Note: the PDK is modified. The flow below ran on ASAP7 with modified .lib files, in which the cells' delays, pin capacitances and power were randomly rescaled. The results are therefore not those of the original ASAP7. The other PDK files (.lef, .gds, wire RC) are unchanged.

<file path="config.mk">
export PLATFORM = asap7
export DESIGN_NAME = dts_ruler_reader
export DESIGN_NICKNAME = d
export VERILOG_FILES = /design/src/rtl/dts_ruler_reader.sv
export SDC_FILE = /design/constraint.sdc
export NUM_CORES = 1
export LEC_CHECK = 0
export BUFFER_PORTS_ARGS = -buffer_cell BUFx2_ASAP7_75t_R
export CAP_MARGIN = 0
export CORE_ASPECT_RATIO = 0.75
export CORE_MARGIN = 1
export CORE_UTILIZATION = 50
export CORNER = TC
export CTS_BUF_LIST = BUFx2_ASAP7_75t_R
export CTS_CLUSTER_DIAMETER = 25
export CTS_CLUSTER_SIZE = 20
export DETAILED_ROUTE_END_ITERATION = 8
export HOLD_SLACK_MARGIN = 5.0
export PLACE_DENSITY = 0.78
export SKIP_LAST_GASP = 1
export SYNTH_ARGS = -nofsm -noshare
export SYNTH_HDL_FRONTEND = slang
export SYNTH_SLANG_ARGS = --single-unit
export TC_NLDM_LIB_FILES = /design/modified/asap7sc7p5t_AO_RVT_TT_nldm_211120.lib /design/modified/asap7sc7p5t_INVBUF_RVT_TT_nldm_220122.lib /design/modified/asap7sc7p5t_OA_RVT_TT_nldm_211120.lib /design/modified/asap7sc7p5t_SIMPLE_RVT_TT_nldm_211120.lib /design/modified/asap7sc7p5t_SEQ_RVT_TT_nldm_220123.lib
</file>
<file path="constraint.sdc">
# times in ps, capacitances in fF
create_clock -name clk -period 1090 [get_ports clk]
set_input_delay 163.5 -clock clk [delete_from_list [all_inputs] [get_ports clk]]
set_output_delay 163.5 -clock clk [all_outputs]
set_load 1 [all_outputs]
</file>
<file path="src/rtl/dts_ruler_reader.sv">
// rtl/dts_ruler_reader.sv - snapshots a DTS ruler bus and streams its marks out one at a time
module dts_ruler_reader #(
  parameter int n = 3,
  parameter int M = 19
) (
  input  logic                     clk,
  input  logic                     reset,
  input  logic                     start,
  input  logic [n*(M+1)-1:0]       natRuler,
  output logic                     busy,
  output logic                     markValid,
  input  logic                     markReady,
  output logic [$clog2(M+1)-1:0]   mark,
  output logic [$clog2(n+1)-1:0]   blockIdx,
  output logic                     lastInBlock,
  output logic                     lastInSet,
  output logic                     done
);

  localparam int BW = $clog2(M+1);
  localparam int KW = $clog2(n+1);
  localparam int NB = n*(M+1);

  localparam logic [1:0] S_IDLE = 2'd0;
  localparam logic [1:0] S_SCAN = 2'd1;
  localparam logic [1:0] S_EMIT = 2'd2;
  localparam logic [1:0] S_DONE = 2'd3;

  logic [1:0]    state_q, state_d;
  logic [NB-1:0] snap_q, snap_d;
  logic [KW-1:0] blk_q, blk_d;
  logic [BW-1:0] bit_q, bit_d;
  logic [BW-1:0] mark_q, mark_d;
  logic [KW-1:0] idx_q, idx_d;
  logic          lib_q, lib_d;
  logic          lis_q, lis_d;

  logic          cur_set, above_set, tail_set, last_pos;
  logic [KW-1:0] nxt_blk;
  logic [BW-1:0] nxt_bit;

  // Classify every snapshot bit relative to the current scan position.
  always_comb begin
    cur_set   = 1'b0;
    above_set = 1'b0;
    tail_set  = 1'b0;
    for (int i = 0; i < NB; i++) begin
      if ((i / (M+1)) == int'(blk_q) && (i % (M+1)) == int'(bit_q)) cur_set = cur_set | snap_q[i];
      if ((i / (M+1)) == int'(blk_q) && (i % (M+1)) >  int'(bit_q)) above_set = above_set | snap_q[i];
      if ((i / (M+1)) >  int'(blk_q)) tail_set = tail_set | snap_q[i];
    end
  end

  always_comb begin
    last_pos = (blk_q == KW'(n-1)) && (bit_q == BW'(M));
    if (bit_q == BW'(M)) begin
      nxt_bit = '0;
      nxt_blk = blk_q + KW'(1);
    end else begin
      nxt_bit = bit_q + BW'(1);
      nxt_blk = blk_q;
    end
  end

  always_comb begin
    state_d = state_q;
    snap_d  = snap_q;
    blk_d   = blk_q;
    bit_d   = bit_q;
    mark_d  = mark_q;
    idx_d   = idx_q;
    lib_d   = lib_q;
    lis_d   = lis_q;
    case (state_q)
      S_IDLE: begin
        if (start) begin
          snap_d  = natRuler;
          blk_d   = '0;
          bit_d   = '0;
          state_d = S_SCAN;
        end
      end
      S_SCAN: begin
        if (cur_set) begin
          mark_d  = bit_q;
          idx_d   = blk_q;
          lib_d   = !above_set;
          lis_d   = !above_set && !tail_set;
          state_d = S_EMIT;
        end else if (last_pos) begin
          state_d = S_DONE;
        end else begin
          blk_d = nxt_blk;
          bit_d = nxt_bit;
        end
      end
      S_EMIT: begin
        if (markReady) begin
          if (last_pos) begin
            state_d = S_DONE;
          end else begin
            blk_d   = nxt_blk;
            bit_d   = nxt_bit;
            state_d = S_SCAN;
          end
        end
      end
      default: state_d = S_IDLE;
    endcase
  end

  always_ff @(posedge clk or negedge reset) begin
    if (!reset) begin
      state_q <= S_IDLE;
      snap_q  <= '0;
      blk_q   <= '0;
      bit_q   <= '0;
      mark_q  <= '0;
      idx_q   <= '0;
      lib_q   <= 1'b0;
      lis_q   <= 1'b0;
    end else begin
      state_q <= state_d;
      snap_q  <= snap_d;
      blk_q   <= blk_d;
      bit_q   <= bit_d;
      mark_q  <= mark_d;
      idx_q   <= idx_d;
      lib_q   <= lib_d;
      lis_q   <= lis_d;
    end
  end

  // Mark fields are qualified by markValid so they may hold stale values outside EMIT.
  assign busy        = (state_q != S_IDLE);
  assign markValid   = (state_q == S_EMIT);
  assign done        = (state_q == S_DONE);
  assign mark        = mark_q;
  assign blockIdx    = idx_q;
  assign lastInBlock = lib_q;
  assign lastInSet   = lis_q;

endmodule

</file>
<file path="asap7_excerpts/config.mk">
# From asap7/config.mk (excerpt)
# A value set with ?= is a default, which the design's own settings replace.
export DONT_USE_CELLS          = *x1p*_ASAP7* *xp*_ASAP7*
export DONT_USE_CELLS          += SDF* ICG*
export PLACE_DENSITY ?= 0.60
export MIN_ROUTING_LAYER       ?= M2
export MIN_CLK_ROUTING_LAYER   ?= M4
export MAX_ROUTING_LAYER       ?= M7
</file>
<file path="asap7_excerpts/tech.lef">
# From asap7/lef/asap7_tech_1x_201209.lef (excerpt)
LAYER M2
  TYPE ROUTING ;
  DIRECTION HORIZONTAL ;
  WIDTH 0.018 ;
  PITCH 0.045 0.036 ;
END M2
LAYER M3
  TYPE ROUTING ;
  DIRECTION VERTICAL ;
  PITCH 0.036 ;
  WIDTH 0.018 ;
END M3
LAYER M4
  TYPE ROUTING ;
  DIRECTION HORIZONTAL ;
  PITCH 0.048 ;
  WIDTH 0.024 ;
END M4
LAYER M5
  TYPE ROUTING ;
  DIRECTION VERTICAL ;
  PITCH 0.048 ;
  WIDTH 0.024 ;
END M5
LAYER M6
  TYPE ROUTING ;
  DIRECTION HORIZONTAL ;
  PITCH 0.064 ;
  WIDTH 0.032 ;
END M6
LAYER M7
  TYPE ROUTING ;
  DIRECTION VERTICAL ;
  PITCH 0.064 ;
  WIDTH 0.032 ;
  TYPE ROUTING ;
  DIRECTION VERTICAL ;
END M7
# From asap7/lef/asap7sc7p5t_28_R_1x_220121a.lef (excerpt)
SITE asap7sc7p5t
  CLASS CORE ;
  SIZE 0.054 BY 0.270 ;
END asap7sc7p5t
</file>
<file path="asap7_excerpts/setRC.tcl">
# From asap7/setRC.tcl (excerpt)
# kohm/um and fF/um, for estimates until the routed wires are extracted.
set_layer_rc -layer M2 -resistance 4.62311E-02 -capacitance 1.84542E-01
set_layer_rc -layer M3 -resistance 3.63251E-02 -capacitance 1.53955E-01
set_layer_rc -layer M4 -resistance 2.03083E-02 -capacitance 1.89434E-01
set_layer_rc -layer M5 -resistance 1.93005E-02 -capacitance 1.71593E-01
set_layer_rc -layer M6 -resistance 1.18619E-02 -capacitance 1.76146E-01
set_layer_rc -layer M7 -resistance 1.25311E-02 -capacitance 1.47030E-01
set_wire_rc -signal -resistance 3.23151E-02 -capacitance 1.73323E-01
set_wire_rc -clock -resistance 5.13971E-02 -capacitance 1.44549E-01
</file>
<file path="asap7_excerpts/modified/cells.lib">
/* Modified .lib (not the original ASAP7 values) */
/* Excerpt of the modified library that the flow read. Cells: for some kinds of gate, the type with
   the most total area after synthesis of the first run. It also covers part of the worst setup path
   after synthesis of the first run. Some of that path's arcs have their delay table, with only the
   index points near the path's slews and loads. Of an arc's conditions, only those that set its
   delay on the path are kept. Further tables are examples, with their first few index points only.
   All files have the units and conditions of the first. Other cells, attributes and tables are
   omitted. */
/* /design/modified/asap7sc7p5t_AO_RVT_TT_nldm_211120.lib (modified) */
library (asap7sc7p5t_AO_RVT_TT_nldm_211120) {
  delay_model : table_lookup;
  capacitive_load_unit (1,ff);
  leakage_power_unit : "1pW";
  time_unit : "1ps";
  voltage_unit : "1V";
  nom_voltage : 0.7;
  lu_table_template (delay_template_7x7_x1) {
    variable_1 : input_net_transition;
    variable_2 : total_output_net_capacitance;
  }
  power_lut_template (power_template_7x7_x1) {
    variable_1 : input_transition_time;
    variable_2 : total_output_net_capacitance;
  }
  cell (AO21x1_ASAP7_75t_R) {
    area : 0.08748;
    leakage_power () {
      value : 179.573;
    }
    pin (Y) {
      direction : output;
      function : "(A1 * A2) + (B)";
      timing () {
        related_pin : "A1";
        timing_sense : positive_unate;
        timing_type : combinational;
        cell_rise (delay_template_7x7_x1) {
          index_1 ("5, 10, 20");
          index_2 ("0.72, 1.44, 2.88");
          values ( \
            "18.8479, 22.5473, 29.2694", \
            "20.1003, 23.7979, 30.5138", \
            "22.4008, 26.1023, 32.8319" \
          );
        }
      }
      internal_power () {
        related_pin : "B";
        when : "(!A1 * !A2)";
        rise_power (power_template_7x7_x1) {
          index_1 ("5, 10");
          index_2 ("0.72, 1.44");
          values ( \
            "0.0990506, 0.103023", \
            "0.0949738, 0.0987223" \
          );
        }
      }
    }
    pin (A1) {
      direction : input;
      capacitance : 0.633868;
      rise_capacitance : 0.633868;
      fall_capacitance : 0.624126;
    }
    pin (A2) {
      direction : input;
      capacitance : 0.649823;
      rise_capacitance : 0.649823;
      fall_capacitance : 0.649355;
    }
    pin (B) {
      direction : input;
      capacitance : 0.65064;
      rise_capacitance : 0.643541;
      fall_capacitance : 0.65064;
    }
  }
}
/* /design/modified/asap7sc7p5t_INVBUF_RVT_TT_nldm_220122.lib (modified) */
library (asap7sc7p5t_INVBUF_RVT_TT_nldm_211120) {
  lu_table_template (delay_template_7x7_x1) {
    variable_1 : input_net_transition;
    variable_2 : total_output_net_capacitance;
  }
  cell (BUFx2_ASAP7_75t_R) {
    area : 0.0729;
    leakage_power () {
      value : 215.553;
    }
    pin (Y) {
      direction : output;
      function : "A";
    }
    pin (A) {
      direction : input;
      capacitance : 0.544965;
      rise_capacitance : 0.544965;
      fall_capacitance : 0.544915;
    }
  }
  cell (BUFx6f_ASAP7_75t_R) {
    area : 0.1458;
    pin (Y) {
      direction : output;
      function : "A";
      timing () {
        related_pin : "A";
        timing_sense : positive_unate;
        timing_type : combinational;
        cell_rise (delay_template_7x7_x1) {
          index_1 ("20, 40");
          index_2 ("2.88, 5.76, 11.52");
          values ( \
            "29.1937, 32.7557, 39.0322", \
            "36.5712, 40.2422, 46.5877" \
          );
        }
      }
    }
    pin (A) {
      direction : input;
      capacitance : 1.22693;
      rise_capacitance : 1.22572;
      fall_capacitance : 1.22693;
    }
  }
  cell (INVx1_ASAP7_75t_R) {
    area : 0.04374;
    leakage_power () {
      value : 126.362;
    }
    pin (Y) {
      direction : output;
      function : "!A";
      timing () {
        related_pin : "A";
        timing_sense : negative_unate;
        timing_type : combinational;
        cell_rise (delay_template_7x7_x1) {
          index_1 ("5, 10, 20");
          index_2 ("0.72, 1.44, 2.88");
          values ( \
            "8.70301, 12.4, 19.6251", \
            "10.9612, 14.636, 21.8143", \
            "14.6074, 19.2384, 26.6674" \
          );
        }
      }
    }
    pin (A) {
      direction : input;
      capacitance : 0.60133;
      rise_capacitance : 0.60133;
      fall_capacitance : 0.601058;
    }
  }
}
/* /design/modified/asap7sc7p5t_OA_RVT_TT_nldm_211120.lib (modified) */
library (asap7sc7p5t_OA_RVT_TT_nldm_211120) {
  lu_table_template (delay_template_7x7_x1) {
    variable_1 : input_net_transition;
    variable_2 : total_output_net_capacitance;
  }
  cell (OA21x2_ASAP7_75t_R) {
    area : 0.10206;
    leakage_power () {
      value : 490.789;
    }
    pin (Y) {
      direction : output;
      function : "(A1 * B) + (A2 * B)";
      timing () {
        related_pin : "B";
        timing_sense : positive_unate;
        timing_type : combinational;
        when : "(A1 * !A2)";
        cell_rise (delay_template_7x7_x1) {
          index_1 ("10, 20");
          index_2 ("1.44, 2.88, 5.76");
          values ( \
            "31.4327, 36.4689, 45.2273", \
            "34.5684, 39.5964, 48.3389" \
          );
        }
      }
    }
    pin (A1) {
      direction : input;
      capacitance : 0.499216;
      rise_capacitance : 0.49243;
      fall_capacitance : 0.499216;
    }
    pin (A2) {
      direction : input;
      capacitance : 0.526402;
      rise_capacitance : 0.525532;
      fall_capacitance : 0.526402;
    }
    pin (B) {
      direction : input;
      capacitance : 0.515389;
      rise_capacitance : 0.515389;
      fall_capacitance : 0.5086;
    }
  }
}
/* /design/modified/asap7sc7p5t_SIMPLE_RVT_TT_nldm_211120.lib (modified) */
library (asap7sc7p5t_SIMPLE_RVT_TT_nldm_211120) {
  lu_table_template (delay_template_7x7_x1) {
    variable_1 : input_net_transition;
    variable_2 : total_output_net_capacitance;
  }
  power_lut_template (power_template_7x7_x1) {
    variable_1 : input_transition_time;
    variable_2 : total_output_net_capacitance;
  }
  cell (AND3x1_ASAP7_75t_R) {
    area : 0.08748;
    pin (Y) {
      direction : output;
      function : "(A * B * C)";
      timing () {
        related_pin : "A";
        timing_sense : positive_unate;
        timing_type : combinational;
        cell_rise (delay_template_7x7_x1) {
          index_1 ("10, 20");
          index_2 ("0.72, 1.44");
          values ( \
            "43.1501, 50.2734", \
            "48.4811, 55.3995" \
          );
        }
      }
    }
    pin (A) {
      direction : input;
      capacitance : 0.542575;
      rise_capacitance : 0.541974;
      fall_capacitance : 0.542575;
    }
    pin (B) {
      direction : input;
      capacitance : 0.508774;
      rise_capacitance : 0.508774;
      fall_capacitance : 0.497813;
    }
    pin (C) {
      direction : input;
      capacitance : 0.508107;
      rise_capacitance : 0.508107;
      fall_capacitance : 0.496135;
    }
  }
  cell (AND4x2_ASAP7_75t_R) {
    area : 0.11664;
    pin (Y) {
      direction : output;
      function : "(A * B * C * D)";
      timing () {
        related_pin : "D";
        timing_sense : positive_unate;
        timing_type : combinational;
        cell_rise (delay_template_7x7_x1) {
          index_1 ("20, 40, 80");
          index_2 ("1.44, 2.88");
          values ( \
            "71.3808, 80.1963", \
            "76.4893, 85.3083", \
            "84.5273, 93.5686" \
          );
        }
      }
    }
    pin (A) {
      direction : input;
      capacitance : 0.546574;
      rise_capacitance : 0.545683;
      fall_capacitance : 0.546574;
    }
    pin (B) {
      direction : input;
      capacitance : 0.507063;
      rise_capacitance : 0.507063;
      fall_capacitance : 0.497004;
    }
    pin (C) {
      direction : input;
      capacitance : 0.504788;
      rise_capacitance : 0.504788;
      fall_capacitance : 0.493519;
    }
    pin (D) {
      direction : input;
      capacitance : 0.520551;
      rise_capacitance : 0.520551;
      fall_capacitance : 0.508878;
    }
  }
  cell (AND5x1_ASAP7_75t_R) {
    area : 0.11664;
    leakage_power () {
      value : 127.502;
    }
    pin (Y) {
      direction : output;
      function : "(A * B * C * D * E)";
    }
    pin (A) {
      direction : input;
      capacitance : 0.474218;
      rise_capacitance : 0.47246;
      fall_capacitance : 0.474218;
    }
    pin (B) {
      direction : input;
      capacitance : 0.430249;
      rise_capacitance : 0.430249;
      fall_capacitance : 0.420422;
    }
    pin (C) {
      direction : input;
      capacitance : 0.429395;
      rise_capacitance : 0.429395;
      fall_capacitance : 0.418495;
    }
    pin (D) {
      direction : input;
      capacitance : 0.430719;
      rise_capacitance : 0.430719;
      fall_capacitance : 0.418846;
    }
    pin (E) {
      direction : input;
      capacitance : 0.464622;
      rise_capacitance : 0.464622;
      fall_capacitance : 0.451826;
    }
  }
  cell (NAND2x1_ASAP7_75t_R) {
    area : 0.08748;
    leakage_power () {
      value : 247.248;
    }
    pin (Y) {
      direction : output;
      function : "(!A) + (!B)";
      timing () {
        related_pin : "B";
        timing_sense : negative_unate;
        timing_type : combinational;
        cell_rise (delay_template_7x7_x1) {
          index_1 ("80, 160");
          index_2 ("1.44, 2.88, 5.76");
          values ( \
            "53.1049, 70.3868, 96.6767", \
            "73.1641, 96.9188, 133.417" \
          );
        }
      }
    }
    pin (A) {
      direction : input;
      capacitance : 0.980281;
      rise_capacitance : 0.980281;
      fall_capacitance : 0.944431;
    }
    pin (B) {
      direction : input;
      capacitance : 0.980428;
      rise_capacitance : 0.978955;
      fall_capacitance : 0.980428;
    }
  }
  cell (NOR2x1_ASAP7_75t_R) {
    area : 0.08748;
    leakage_power () {
      value : 154.278;
    }
    pin (Y) {
      direction : output;
      function : "(!A * !B)";
      timing () {
        related_pin : "A";
        timing_sense : negative_unate;
        timing_type : combinational;
        cell_rise (delay_template_7x7_x1) {
          index_1 ("5, 10, 20");
          index_2 ("0.72, 1.44");
          values ( \
            "11.3003, 14.7164", \
            "13.1311, 16.5741", \
            "16.0377, 19.869" \
          );
        }
      }
      internal_power () {
        related_pin : "B";
        rise_power (power_template_7x7_x1) {
          index_1 ("5, 10");
          index_2 ("0.72, 1.44");
          values ( \
            "0.136849, 0.139531", \
            "0.13251, 0.136637" \
          );
        }
      }
    }
    pin (A) {
      direction : input;
      capacitance : 1.02139;
      rise_capacitance : 0.983018;
      fall_capacitance : 1.02139;
    }
    pin (B) {
      direction : input;
      capacitance : 1.03752;
      rise_capacitance : 1.03752;
      fall_capacitance : 1.035;
    }
  }
  cell (OR3x1_ASAP7_75t_R) {
    area : 0.08748;
    leakage_power () {
      value : 163.986;
    }
    pin (Y) {
      direction : output;
      function : "(A) + (B) + (C)";
    }
    pin (A) {
      direction : input;
      capacitance : 0.768962;
      rise_capacitance : 0.768962;
      fall_capacitance : 0.766236;
    }
    pin (B) {
      direction : input;
      capacitance : 0.718981;
      rise_capacitance : 0.704266;
      fall_capacitance : 0.718981;
    }
    pin (C) {
      direction : input;
      capacitance : 0.719352;
      rise_capacitance : 0.703265;
      fall_capacitance : 0.719352;
    }
  }
  cell (OR4x1_ASAP7_75t_R) {
    area : 0.10206;
    pin (Y) {
      direction : output;
      function : "(A) + (B) + (C) + (D)";
      timing () {
        related_pin : "D";
        timing_sense : positive_unate;
        timing_type : combinational;
        cell_rise (delay_template_7x7_x1) {
          index_1 ("80, 160, 320");
          index_2 ("0.72, 1.44, 2.88");
          values ( \
            "48.4474, 53.4667, 62.804", \
            "61.5729, 66.8371, 76.1282", \
            "77.3847, 83.2335, 92.8553" \
          );
        }
      }
    }
    pin (A) {
      direction : input;
      capacitance : 0.775028;
      rise_capacitance : 0.775028;
      fall_capacitance : 0.770247;
    }
    pin (B) {
      direction : input;
      capacitance : 0.717411;
      rise_capacitance : 0.703396;
      fall_capacitance : 0.717411;
    }
    pin (C) {
      direction : input;
      capacitance : 0.71211;
      rise_capacitance : 0.698138;
      fall_capacitance : 0.71211;
    }
    pin (D) {
      direction : input;
      capacitance : 0.737402;
      rise_capacitance : 0.72123;
      fall_capacitance : 0.737402;
    }
  }
  cell (TIEHIx1_ASAP7_75t_R) {
    area : 0.04374;
    leakage_power () {
      value : 1.79751;
    }
    pin (H) {
      direction : output;
      function : "1";
    }
  }
  cell (XOR2x2_ASAP7_75t_R) {
    area : 0.16038;
    leakage_power () {
      value : 646.096;
    }
    pin (Y) {
      direction : output;
      function : "(A * !B) + (!A * B)";
      timing () {
        related_pin : "A";
        timing_sense : positive_unate;
        timing_type : combinational;
        when : "!B";
        cell_rise (delay_template_7x7_x1) {
          index_1 ("5, 10");
          index_2 ("1.44, 2.88, 5.76");
          values ( \
            "40.3153, 47.1526, 58.8706", \
            "42.4265, 49.2592, 60.977" \
          );
        }
      }
    }
    pin (A) {
      direction : input;
      capacitance : 1.05896;
      rise_capacitance : 0.965019;
      fall_capacitance : 1.05896;
    }
    pin (B) {
      direction : input;
      capacitance : 1.11784;
      rise_capacitance : 1.11784;
      fall_capacitance : 1.10899;
    }
  }
}
/* /design/modified/asap7sc7p5t_SEQ_RVT_TT_nldm_220123.lib (modified) */
library (asap7sc7p5t_SEQ_RVT_TT_nldm_220123) {
  lu_table_template (delay_template_7x7) {
    variable_1 : input_net_transition;
    variable_2 : total_output_net_capacitance;
  }
  power_lut_template (passive_power_template_7x1) {
    variable_1 : input_transition_time;
  }
  cell (DFFASRHQNx1_ASAP7_75t_R) {
    area : 0.37908;
    leakage_power () {
      value : 458.802;
    }
    pin (QN) {
      direction : output;
      function : "IQN";
      timing () {
        related_pin : "CLK";
        timing_sense : non_unate;
        timing_type : rising_edge;
        cell_fall (delay_template_7x7) {
          index_1 ("5, 10");
          index_2 ("2.88, 5.76, 11.52");
          values ( \
            "113.595, 136.291, 172.819", \
            "116.518, 139.213, 175.75" \
          );
        }
      }
    }
    pin (CLK) {
      direction : input;
      capacitance : 0.495302;
      rise_capacitance : 0.495302;
      fall_capacitance : 0.493373;
      internal_power () {
        when : "(!D * !RESETN * !SETN * !QN)";
        rise_power (passive_power_template_7x1) {
          index_1 ("5, 10");
          values ( \
            "0.245653, 0.242979" \
          );
        }
      }
    }
    pin (D) {
      direction : input;
      capacitance : 0.600997;
      rise_capacitance : 0.600997;
      fall_capacitance : 0.597868;
    }
    pin (RESETN) {
      direction : input;
      capacitance : 0.791575;
      rise_capacitance : 0.791575;
      fall_capacitance : 0.788937;
    }
    pin (SETN) {
      direction : input;
      capacitance : 1.15501;
      rise_capacitance : 1.15265;
      fall_capacitance : 1.15501;
    }
    ff (IQN,IQNN) {
      clear : "!SETN";
      clocked_on : "CLK";
      next_state : "!D";
      preset : "!RESETN";
    }
  }
}
</file>
The following results are with the modified .lib, not the original.
# The excerpt's cells in the synthesized netlist of the first run
# synth_cells_by_type
lib_cell,n,total_area_um2
DFFASRHQNx1,78,29.568
AO21x1,82,7.173
NOR2x1,68,5.949
OR3x1,33,2.887
OA21x2,26,2.654
NAND2x1,24,2.100
BUFx2,27,1.968
OR4x1,18,1.837
AND5x1,15,1.750
AND3x1,14,1.225
INVx1,27,1.181
BUFx6f,8,1.166
XOR2x2,1,0.160
AND4x2,1,0.117
TIEHIx1,1,0.044
other types (27),137,17.044
total,560,76.822

# Worst setup path after synthesis of the first run, arc by arc
# No wires, ideal clock.
# synth_launch
kind,register to register
launch_clk_at_ps,0.0
# synth_arcs
lib_cell,arc,edge_in_out,in_slew_ps,load_fF,arc_delay_ps
DFFASRHQNx1,CLK -> QN,rise -> fall,0.0,5.78,133.5
NAND2x1,B -> Y,fall -> rise,95.5,3.98,86.4
OR4x1,D -> Y,rise -> rise,100.1,0.54,50.5
AND3x1,A -> Y,rise -> rise,16.7,0.68,46.3
OR2x2,B -> Y,rise -> rise,23.3,0.46,33.6
AND5x1,E -> Y,rise -> rise,14.5,0.52,76.1
AND4x2,D -> Y,rise -> rise,28.2,1.23,72.2
BUFx6f,A -> Y,rise -> rise,29.6,8.23,39.0
BUFx12f,A -> Y,rise -> rise,24.9,9.16,33.9
OR3x1,B -> Y,rise -> rise,18.4,0.52,26.9
OA21x2,B -> Y,rise -> rise,14.4,0.60,29.9
# synth_path_end
t_arrival_ps,628.3
t_required_ps,1051.6
setup_slack_ps,423.2

The following results are with the modified .lib, not the original.
==> results_dict.tcl, run 1 <==
set metrics [dict create \
    synth_area_um2 76.8 \
    setup_viol_count_final 0 \
    synth-main-ff-cell "DFFASRHQNx1" \
    async_flop_share 1.00 \
    cts_tree "done" \
    rsz0062_at_grt "no" \
    grt_pass1_vias 5748 \
    cts_buffers 9 \
    grt_max_degree 75 \
    max_stage_delay_ps 236 \
    r2r_setup_slack_ps 121 \
    crit_path_end_kind "flop" \
    postSynthCellCount 560 \
    setup-tns-final_ps 0 \
    final_nets 751 \
    dp_hpwl_mm 1.52 \
    maxSlewHeadroom 0.124 \
    final_cell_mix "BUFx2, AO21x1, DFFASRHQNx1, TIEHIx1, NOR2x1" \
    skew_ps 13.6 \
    io_pins 76 \
    drc 0 \
    antenna_cells 0 \
    ys_ff_latch 78 \
    cts_resized 0 \
    p_leak_nw 106 \
    layout_commonest_cell "BUFx2" \
    critPathArrivalTime_ps 1079 \
    post-route-period-util 0.889 \
    rows 39 \
    crit_slowest_cell "DFFASRHQNx1" \
    place_area_um2 84.4 \
    dr.pass1.iters 4 \
    postCtsHoldBufs 0 \
    hold_class "primary input to asynchronous set/reset pin" \
    core_area_um2 150 \
    die_x_um 16.3 \
    viasPerCell 8.37 \
    post_drt_wl_per_cell_um 2.62 \
    syn_area_per_cell_um2 0.137 \
    crit_family "simple AND/OR/NAND/NOR gates" \
    crit_chain "INVx2 -> NAND2x1 -> OR5x1 -> AND4x1 -> AND5x1 -> AND4x2 -> NOR2x1 -> OA21x2" \
    die_y_um 12.7 \
    status "complete, no violations" \
    cp-start-kind "flop" \
    path_buf_inv 1 \
    postCtsSetupRepairBufs 0 \
    wl_mm 2.02 \
    period_minus_slack_ps 969 \
    setup_ws_ps 121 \
    power.density_nw_per_um2 5900 \
    syn_to_final_growth_pct 12.2 \
    holdWs_ps 40.1 \
    clock_latency_ps 115 \
    tightest_slew_ps 280 \
    ant_nets 0 \
    path_clk_slew_ps 68 \
    gp_congestion 0.719 \
    die_area_um2 208 \
    drv_cap 0 \
    crit_type "flop to flop" \
    cts_root_buffer "BUFx2" \
    clk_path_buf_depth 2 \
    cts.sinks 78 \
    grt_pass1_wl_mm 3.09 \
    htreeDepth 3 \
    drive_gt1_frac 0.288 \
    grt.total_usage 0.118 \
    synth_cell_type_count 42 \
    ys_warn_count 1 \
    dp_slack_ps 169 \
    grt_remaining_overflow 0 \
    fmax_mhz 1030 \
    start_util 0.512 \
    port-buffer-count 75 \
    num_vias 6445 \
    ys_seq_area_frac 0.385 \
    final_area_um2 86.2 \
    finalHoldViolCount 0 \
    worstPathRequired_ps 1200 \
    critPathMaxFanout 18 \
    dr.first_iter.drc_count 236 \
    drv_slew 0 \
    ir_drop_v 0.00159 \
]
[kinds of logic after synthesis]
group | Yosys count | synth area share
AND/OR/NAND/NOR | 238 | 0.299
XOR/XNOR | 1 | 0.00209
buffers and inverters | 77 | 0.0763
other | 1 | 0.000569
flip-flops | 78 | 0.385
AO/OA/AOI/OAI | 165 | 0.237
[flip-flops by register name, summed over array words and instances (netlist names)]
signal       flops
snap_q          60
lastInBlock      1
bit_q            5
state_q          2
blk_q            2
lastInSet        1
blockIdx         2
mark             5
[where the power goes]
group          internal [W]  leakage (nW)  switching (W)  total (W)
Combinational      0.000118          81.8       0.000156   0.000274
Clock            0.00000933          3.06      0.0000355  0.0000448
Sequential         0.000128          21.1      0.0000613   0.000190
Total              0.000256           106       0.000253   0.000509
[routing by layer]
| layer | global-route usage | wire (µm) | part of all wire |
|---|---|---|---|
| M7 | 0 | 0 | 0 |
| M2 | 0.278 | 659 | 0.33 |
| M4 | 0.0728 | 401 | 0.20 |
| M5 | 0.0300 | 65 | 0.032 |
| M6 | 0.000897 | 7 | 0.0035 |
| M3 | 0.207 | 881 | 0.44 |
[Yosys cell counts (2+ instances only)]
master | number | area [µm²]
OR3x1 | 33 | 2.89
OA22x2 | 9 | 1.31
DFFASRHQNx1 | 78 | 29.6
AO21x1 | 82 | 7.17
OA33x2 | 2 | 0.292
OA222x2 | 8 | 1.40
NAND3x1 | 4 | 0.642
BUFx6f | 8 | 1.17
AND2x2 | 15 | 1.31
AND4x1 | 15 | 1.53
AND3x1 | 14 | 1.22
BUFx2 | 27 | 1.97
INVx2 | 4 | 0.233
NAND2x1 | 24 | 2.10
AOI211x1 | 3 | 0.525
AND5x1 | 15 | 1.75
BUFx4f | 6 | 0.700
OR5x1 | 13 | 1.52
BUFx3 | 4 | 0.350
AO31x2 | 3 | 0.700
AOI21x1 | 7 | 0.816
INVx1 | 27 | 1.18
OR4x1 | 18 | 1.84
NOR2x1 | 68 | 5.95
NAND2x2 | 2 | 0.292
OR2x2 | 14 | 1.22
OAI22x1 | 3 | 0.437
OA21x2 | 26 | 2.65
OA211x2 | 10 | 1.17
AOI22x1 | 3 | 0.437
AO22x1 | 2 | 0.262
AO32x1 | 3 | 0.350
[metrics by stage]
stage | std cells | power (W) | utilization
finish | 770 | 0.000509 | 0.574
global route | 770 | 0.000525 | 0.574
CTS | 770 | 0.000503 | 0.574
detailed placement | 754 | 0.000459 | 0.562
global placement | 754 | 0.000455 | 0.562
floorplan | 637 | 0.000424 | -
[final timing paths]
kind                               from          to  depth (start not counted)
max in group asynchronous         reset    bit_q[0]                          2
min in group clk           natRuler[31]  snap_q[31]                          2
hold / removal                    reset  snap_q[15]                          1
setup / recovery               bit_q[0]     mark[4]                          8
setup reg to reg               bit_q[0]     mark[4]                          8
hold reg to reg                 mark[3]     mark[3]                          2
[layout make-up]
| type | count | area [µm²] |
|---|---|---|
| Multi-Input combinational cell | 404 | 41.3 |
| Tie cell | 78 | 3.41 |
| Inverter | 31 | 1.41 |
| Clock buffer | 9 | 0.656 |
| Timing Repair Buffer | 85 | 6.42 |
| Fill cell | 767 | 63.9 |
| Tap cell | 78 | 2.27 |
| Clock inverter | 7 | 1.11 |
| Sequential cell | 78 | 29.6 |
(Power assumes the default switching activity.)
==> run 2: changes to the inputs <==
--- a/config.mk
+++ b/config.mk
@@ -6,17 +6,16 @@
 export NUM_CORES = 1
 export LEC_CHECK = 0
 export BUFFER_PORTS_ARGS = -buffer_cell BUFx2_ASAP7_75t_R
-export CAP_MARGIN = 0
 export CORE_ASPECT_RATIO = 0.75
 export CORE_MARGIN = 1
-export CORE_UTILIZATION = 50
+export CORE_UTILIZATION = 40
 export CORNER = TC
 export CTS_BUF_LIST = BUFx2_ASAP7_75t_R
 export CTS_CLUSTER_DIAMETER = 25
 export CTS_CLUSTER_SIZE = 20
 export DETAILED_ROUTE_END_ITERATION = 8
 export HOLD_SLACK_MARGIN = 5.0
-export PLACE_DENSITY = 0.78
+export PLACE_DENSITY_LB_ADDON = 0.05
 export SKIP_LAST_GASP = 1
 export SYNTH_ARGS = -nofsm -noshare
 export SYNTH_HDL_FRONTEND = slang
The following results are with the modified .lib, not the original.
==> run 2 against run 1 <==
Non-clock buffer count rose by 3; die area grew 21%; clock power fell by 4%; clock skew shrank 2.1 ps; cell area grew 0.10%; flip-flop and latch count unchanged; via count shrank 1.8%; critical path depth unchanged; fmax is 2.2% higher; sequential power shrank 3%; worst hold slack improved by 1.7 ps; sequential share of layout area about the same.
==> results_dict.tcl, run 2 (same netlist as run 1, synthesis figures left out) <==
set metrics [dict create \
    status "complete, no violations" \
    die_y_um 14.0 \
    worstSetupStartpoint "blk_q[1]" \
    io_pins 76 \
    cts_resized 0 \
    top_register "snap_q" \
    tightest_slew_ps 275 \
    setup_ws_ps 142 \
    crit_chain "INVx1 -> NAND2x1 -> OA22x2 -> OA211x2 -> AND4x1 -> AND4x2 -> NOR2x1 -> OA21x2" \
    drv_cap 0 \
    fmax_mhz 1050 \
    layout_commonest_cell "BUFx2" \
    wl_mm 2.15 \
    ir_drop_v 0.00184 \
    path_clk_slew_ps 67 \
    rr_startpoint "blk_q[1]" \
    syn_to_final_growth_pct 12.3 \
    postCtsHoldBufs 0 \
    antenna_cells 0 \
    final_nets 754 \
    die_area_um2 252 \
    dr.first_iter.drc_count 213 \
    crit_path_end_kind "flop" \
    grt_pass1_wl_mm 3.17 \
    final_cell_mix "BUFx2, AO21x1, DFFASRHQNx1, TIEHIx1, NOR2x1" \
    cp-start-kind "flop" \
    grt_remaining_overflow 0 \
    clk_path_buf_depth 2 \
    post-route-period-util 0.870 \
    hold_class "primary input to asynchronous set/reset pin" \
    start_util 0.406 \
    crit_slowest_cell "NAND2x1" \
    critPathArrivalTime_ps 1058 \
    cts_tree "done" \
    finalHoldViolCount 0 \
    num_vias 6327 \
    power.density_nw_per_um2 5890 \
    cts.sinks 78 \
    port-buffer-count 75 \
    critPathMaxFanout 18 \
    post_drt_wl_per_cell_um 2.75 \
    cts_buffers 9 \
    rsz0062_at_grt "no" \
    p_leak_nw 106 \
    grt.total_usage 0.103 \
    grt_max_degree 74 \
    rows 44 \
    skew_ps 11.5 \
    gp_congestion 0.648 \
    wl_m4_um 295 \
    postCtsSetupRepairBufs 0 \
    worstPathRequired_ps 1200 \
    clock_latency_ps 111 \
    drt-m2-wl_um 839 \
    core_area_um2 189 \
    setup_viol_count_final 0 \
    viasPerCell 8.08 \
    largest_reg_flops 60 \
    max_stage_delay_ps 184 \
    place_area_um2 85.0 \
    period_minus_slack_ps 948 \
    dr.pass1.iters 4 \
    die_x_um 18.0 \
    maxSlewHeadroom 0.139 \
    htreeDepth 3 \
    final_area_um2 86.3 \
    drc 0 \
    setup-tns-final_ps 0 \
    ant_nets 0 \
    drv_slew 0 \
    drive_gt1_frac 0.291 \
    grt_pass1_vias 5404 \
    wl_m3_um 955 \
    dp_hpwl_mm 1.60 \
    crit_type "flop to flop" \
    cts_root_buffer "BUFx2" \
    dp_slack_ps 173 \
]
run 2: cell count changes in the layout (fill, tap and decap cells not counted):
| cell | change |
|---|---|
| INVx6 | +1 |
| CKINVDCx5p33 | -2 |
| INVx2 | -1 |
| INVx3 | +2 |
| BUFx2 | +1 |
| BUFx3 | +3 |
| INVx5 | -1 |
run 2: path summary, 6_finish.rpt:
path | to | slack [ps] | cells after the start
min | snap_q[14] | 42 | 1
max reg2reg | mark[2] | 142 | 8
max | mark[2] | 142 | 8
max in group asynchronous | snap_q[59] | 839 | 2
min in group clk | snap_q[58] | 52 | 2
min reg2reg | mark[1] | 111 | 2
run 2: layout make-up:
type,count,area (µm²)
multi-input cells,404,41.3
inverters,31,1.41
tie cells,78,3.41
repair buffers,88,6.68
flip-flops and latches,78,29.6
well taps,88,2.57
clock buffers,10,0.729
fillers,1044,103
clock inverters,6,0.569
run 2: stage by stage:
step / power [W] / hold WS (ps) / instances / utilization
global route: 0.000527 / 31.4 / 783 / 0.456
global placement: 0.000463 / 116 / 767 / 0.449
CTS: 0.000506 / 42.9 / 783 / 0.456
finish: 0.000508 / 41.8 / 783 / 0.456
floorplan: 0.000424 / 115 / 637 / -
detailed placement: 0.000463 / 116 / 767 / 0.449
run 2: metal layers:
layer,up-vias,global-route usage,share of wire
M1,2233,-,-
M2,3454,0.262,0.39
M3,549,0.182,0.44
M4,91,0.0393,0.14
M5,0,0.0231,0.029
M6,0,0,0
M7,-,0,0
run 2: critical path: cells and delay by family (launching register included):
kind / cells / cell delay [ps]
buf+inv: 1 / 112
simple gates: 4 / 471
compound gates: 3 / 173
flops: 1 / 182
run 2: where the power goes:
part | internal, W | switching [W]
clock network | 0.00000928 | 0.0000339
registers | 0.000128 | 0.0000569
logic | 0.000119 | 0.000161
total | 0.000257 | 0.000251
==> run 3: changes to the inputs <==
--- a/config.mk
+++ b/config.mk
@@ -6,6 +6,8 @@
 export NUM_CORES = 1
 export LEC_CHECK = 0
 export BUFFER_PORTS_ARGS = -buffer_cell BUFx2_ASAP7_75t_R
+export CELL_PAD_IN_SITES_DETAIL_PLACEMENT = 0
+export CELL_PAD_IN_SITES_GLOBAL_PLACEMENT = 1
 export CORE_ASPECT_RATIO = 0.75
 export CORE_MARGIN = 1
 export CORE_UTILIZATION = 40
The following results are with the modified .lib, not the original.
==> run 3 against run 2 <==
Total power decreased by 0.30%; die area stayed put; core utilization unchanged.
==> results_dict.tcl, run 3 (same netlist as run 1, synthesis figures left out) <==
set metrics [dict create \
    start_util 0.406 \
    r2r-end "blockIdx[0]" \
    r2r_setup_slack_ps 217 \
    num_vias 6304 \
    die_x_um 18.0 \
    r2r.worst_path.cells 8 \
    finalHoldViolCount 0 \
    postCtsHoldBufs 0 \
    wl_m4_um 267 \
    setup-tns-final_ps 0 \
    status "complete, no violations" \
    cp_common_cell "OA21x2" \
    final_cell_mix "BUFx2, AO21x1, DFFASRHQNx1, TIEHIx1, NOR2x1" \
    syn_to_final_growth_pct 12.3 \
    final_area_um2 86.3 \
    clock_latency_ps 112 \
    grt_max_degree 81 \
    die_y_um 14.0 \
    p_seq_frac 0.369 \
    top_register "snap_q" \
    crit_family "simple AND/OR/NAND/NOR gates" \
    crit_cells 8 \
    hold_class "primary input to asynchronous set/reset pin" \
    cts_resized 0 \
    viasPerCell 8.04 \
    placedCellCount 768 \
    p_leak_nw 106 \
    crit_slowest_cell "DFFASRHQNx1" \
    place_area_um2 85.1 \
    period_minus_slack_ps 873 \
    htreeDepth 3 \
    rr_startpoint "bit_q[1]" \
    ant_nets 0 \
    path_buf_inv 1 \
    cts_buffers 9 \
    crit_path_end "blockIdx[0]" \
    fillers 1017 \
    wl_mm 2.15 \
    antenna_cells 0 \
    clk_path_buf_depth 2 \
    tightest_slew_ps 249 \
    swShare 0.494 \
    wl_m3_um 942 \
    maxSlewHeadroom 0.221 \
    worstSetupStartpoint "bit_q[1]" \
    critPathMaxFanout 18 \
    drv_slew 0 \
    dr.first_iter.drc_count 254 \
    fmax_mhz 1150 \
    crit_type "flop to flop" \
    drv_cap 0 \
    holdWs_ps 43.7 \
    io_pins 76 \
    crit_path_end_kind "flop" \
    path_clk_slew_ps 60 \
    p_clk_frac 0.082 \
    max_stage_delay_ps 200 \
    crit_chain "INVx2 -> AND5x2 -> NAND2x2 -> OA21x2 -> AND4x1 -> AND4x2 -> NOR2x1 -> OA21x2" \
    cts_root_buffer "BUFx2" \
    port-buffer-count 75 \
    die_area_um2 252 \
    layout_commonest_cell "BUFx2" \
    combPwrFrac 0.548 \
    p_switching_w 0.000250 \
    rows 44 \
    drt-m2-wl_um 858 \
    cts_tree "done" \
    setup_viol_count_final 0 \
    layoutNonFillerInstCount 784 \
    power.density_nw_per_um2 5870 \
    worstPathRequired_ps 1203 \
    grt.total_usage 0.104 \
    critPathArrivalTime_ps 985 \
    skew_ps 10.9 \
    cts.sinks 78 \
    ir_drop_v 0.00151 \
    grt_pass1_vias 5671 \
    post_drt_wl_per_cell_um 2.74 \
    postCtsSetupRepairBufs 0 \
    core_area_um2 189 \
    rsz0062_at_grt "no" \
    cp-start-kind "flop" \
    final_nets 755 \
    largest_reg_flops 60 \
    top_layer "M7" \
    internal_power_w 0.000256 \
    dr.pass1.iters 4 \
    drc 0 \
    post-route-period-util 0.801 \
    dp_hpwl_mm 1.61 \
    grt_remaining_overflow 0 \
    grt_pass1_wl_mm 3.23 \
    drive_gt1_frac 0.292 \
    gp_congestion 0.690 \
]
==> run 3: cell types whose count changed in the layout (fill, tap and decap cells not counted), sizes merged <==
cell	change
BUF	+1
==> run 3: power groups by stage <==
| stage | logic, W | registers (W) | clock network (W) |
|---|---|---|---|
| CTS | 0.000275 | 0.000187 | 0.0000430 |
| floorplan | 0.000256 | 0.000167 | 0 |
| global placement | 0.000274 | 0.000190 | 0 |
| global route | 0.000290 | 0.000190 | 0.0000457 |
| finish | 0.000278 | 0.000187 | 0.0000417 |
| detailed placement | 0.000274 | 0.000190 | 0 |
==> run 3: area by class of cell <==
type / count / area, µm² / area share
clock inverters: 6 / 0.481 / 0.00558
inverters: 31 / 1.41 / 0.0164
flip-flops and latches: 78 / 29.6 / 0.343
tie cells: 78 / 3.41 / 0.0395
clock buffers: 10 / 0.729 / 0.00845
repair buffers: 89 / 6.77 / 0.0784
multi-input cells: 404 / 41.3 / 0.479
well taps: 88 / 2.57 / 0.0297
==> run 3: how the worst min path moves through the flow <==
stage | startpoint | end | cells after the start
after floorplan | snap_q[0] | snap_q[0] | 2
after global placement | mark[2] | mark[2] | 2
after detailed placement | mark[2] | mark[2] | 2
after CTS | reset | state_q[0] | 1
after global routing | reset | snap_q[5] | 1
final | reset | snap_q[5] | 1
==> run 3: worst register-to-register path, stage by stage (launching register included) <==
cell         delay (ps)
DFFASRHQNx1         200
INVx2                97
AND5x2              128
NAND2x2              53
OA21x2               45
AND4x1               60
AND4x2              141
NOR2x1               92
OA21x2               60
==> run 3: per-stage QoR <==
step                      utilization  worst slack [ps]  power (W)
after global placement          0.450               256   0.000464
after CTS                       0.456               230   0.000505
final                           0.456               217   0.000507
after detailed placement        0.450               240   0.000464
after global routing            0.456               197   0.000526
after floorplan                     -               423   0.000424
==> run 3: routing by layer <==
| metal | track usage | vias up |
|---|---|---|
| M6 | 0 | 2 |
| M2 | 0.257 | 3420 |
| M7 | 0 | - |
| M4 | 0.0434 | 106 |
| M5 | 0.0277 | 8 |
| M3 | 0.185 | 532 |
| M1 | - | 2236 |
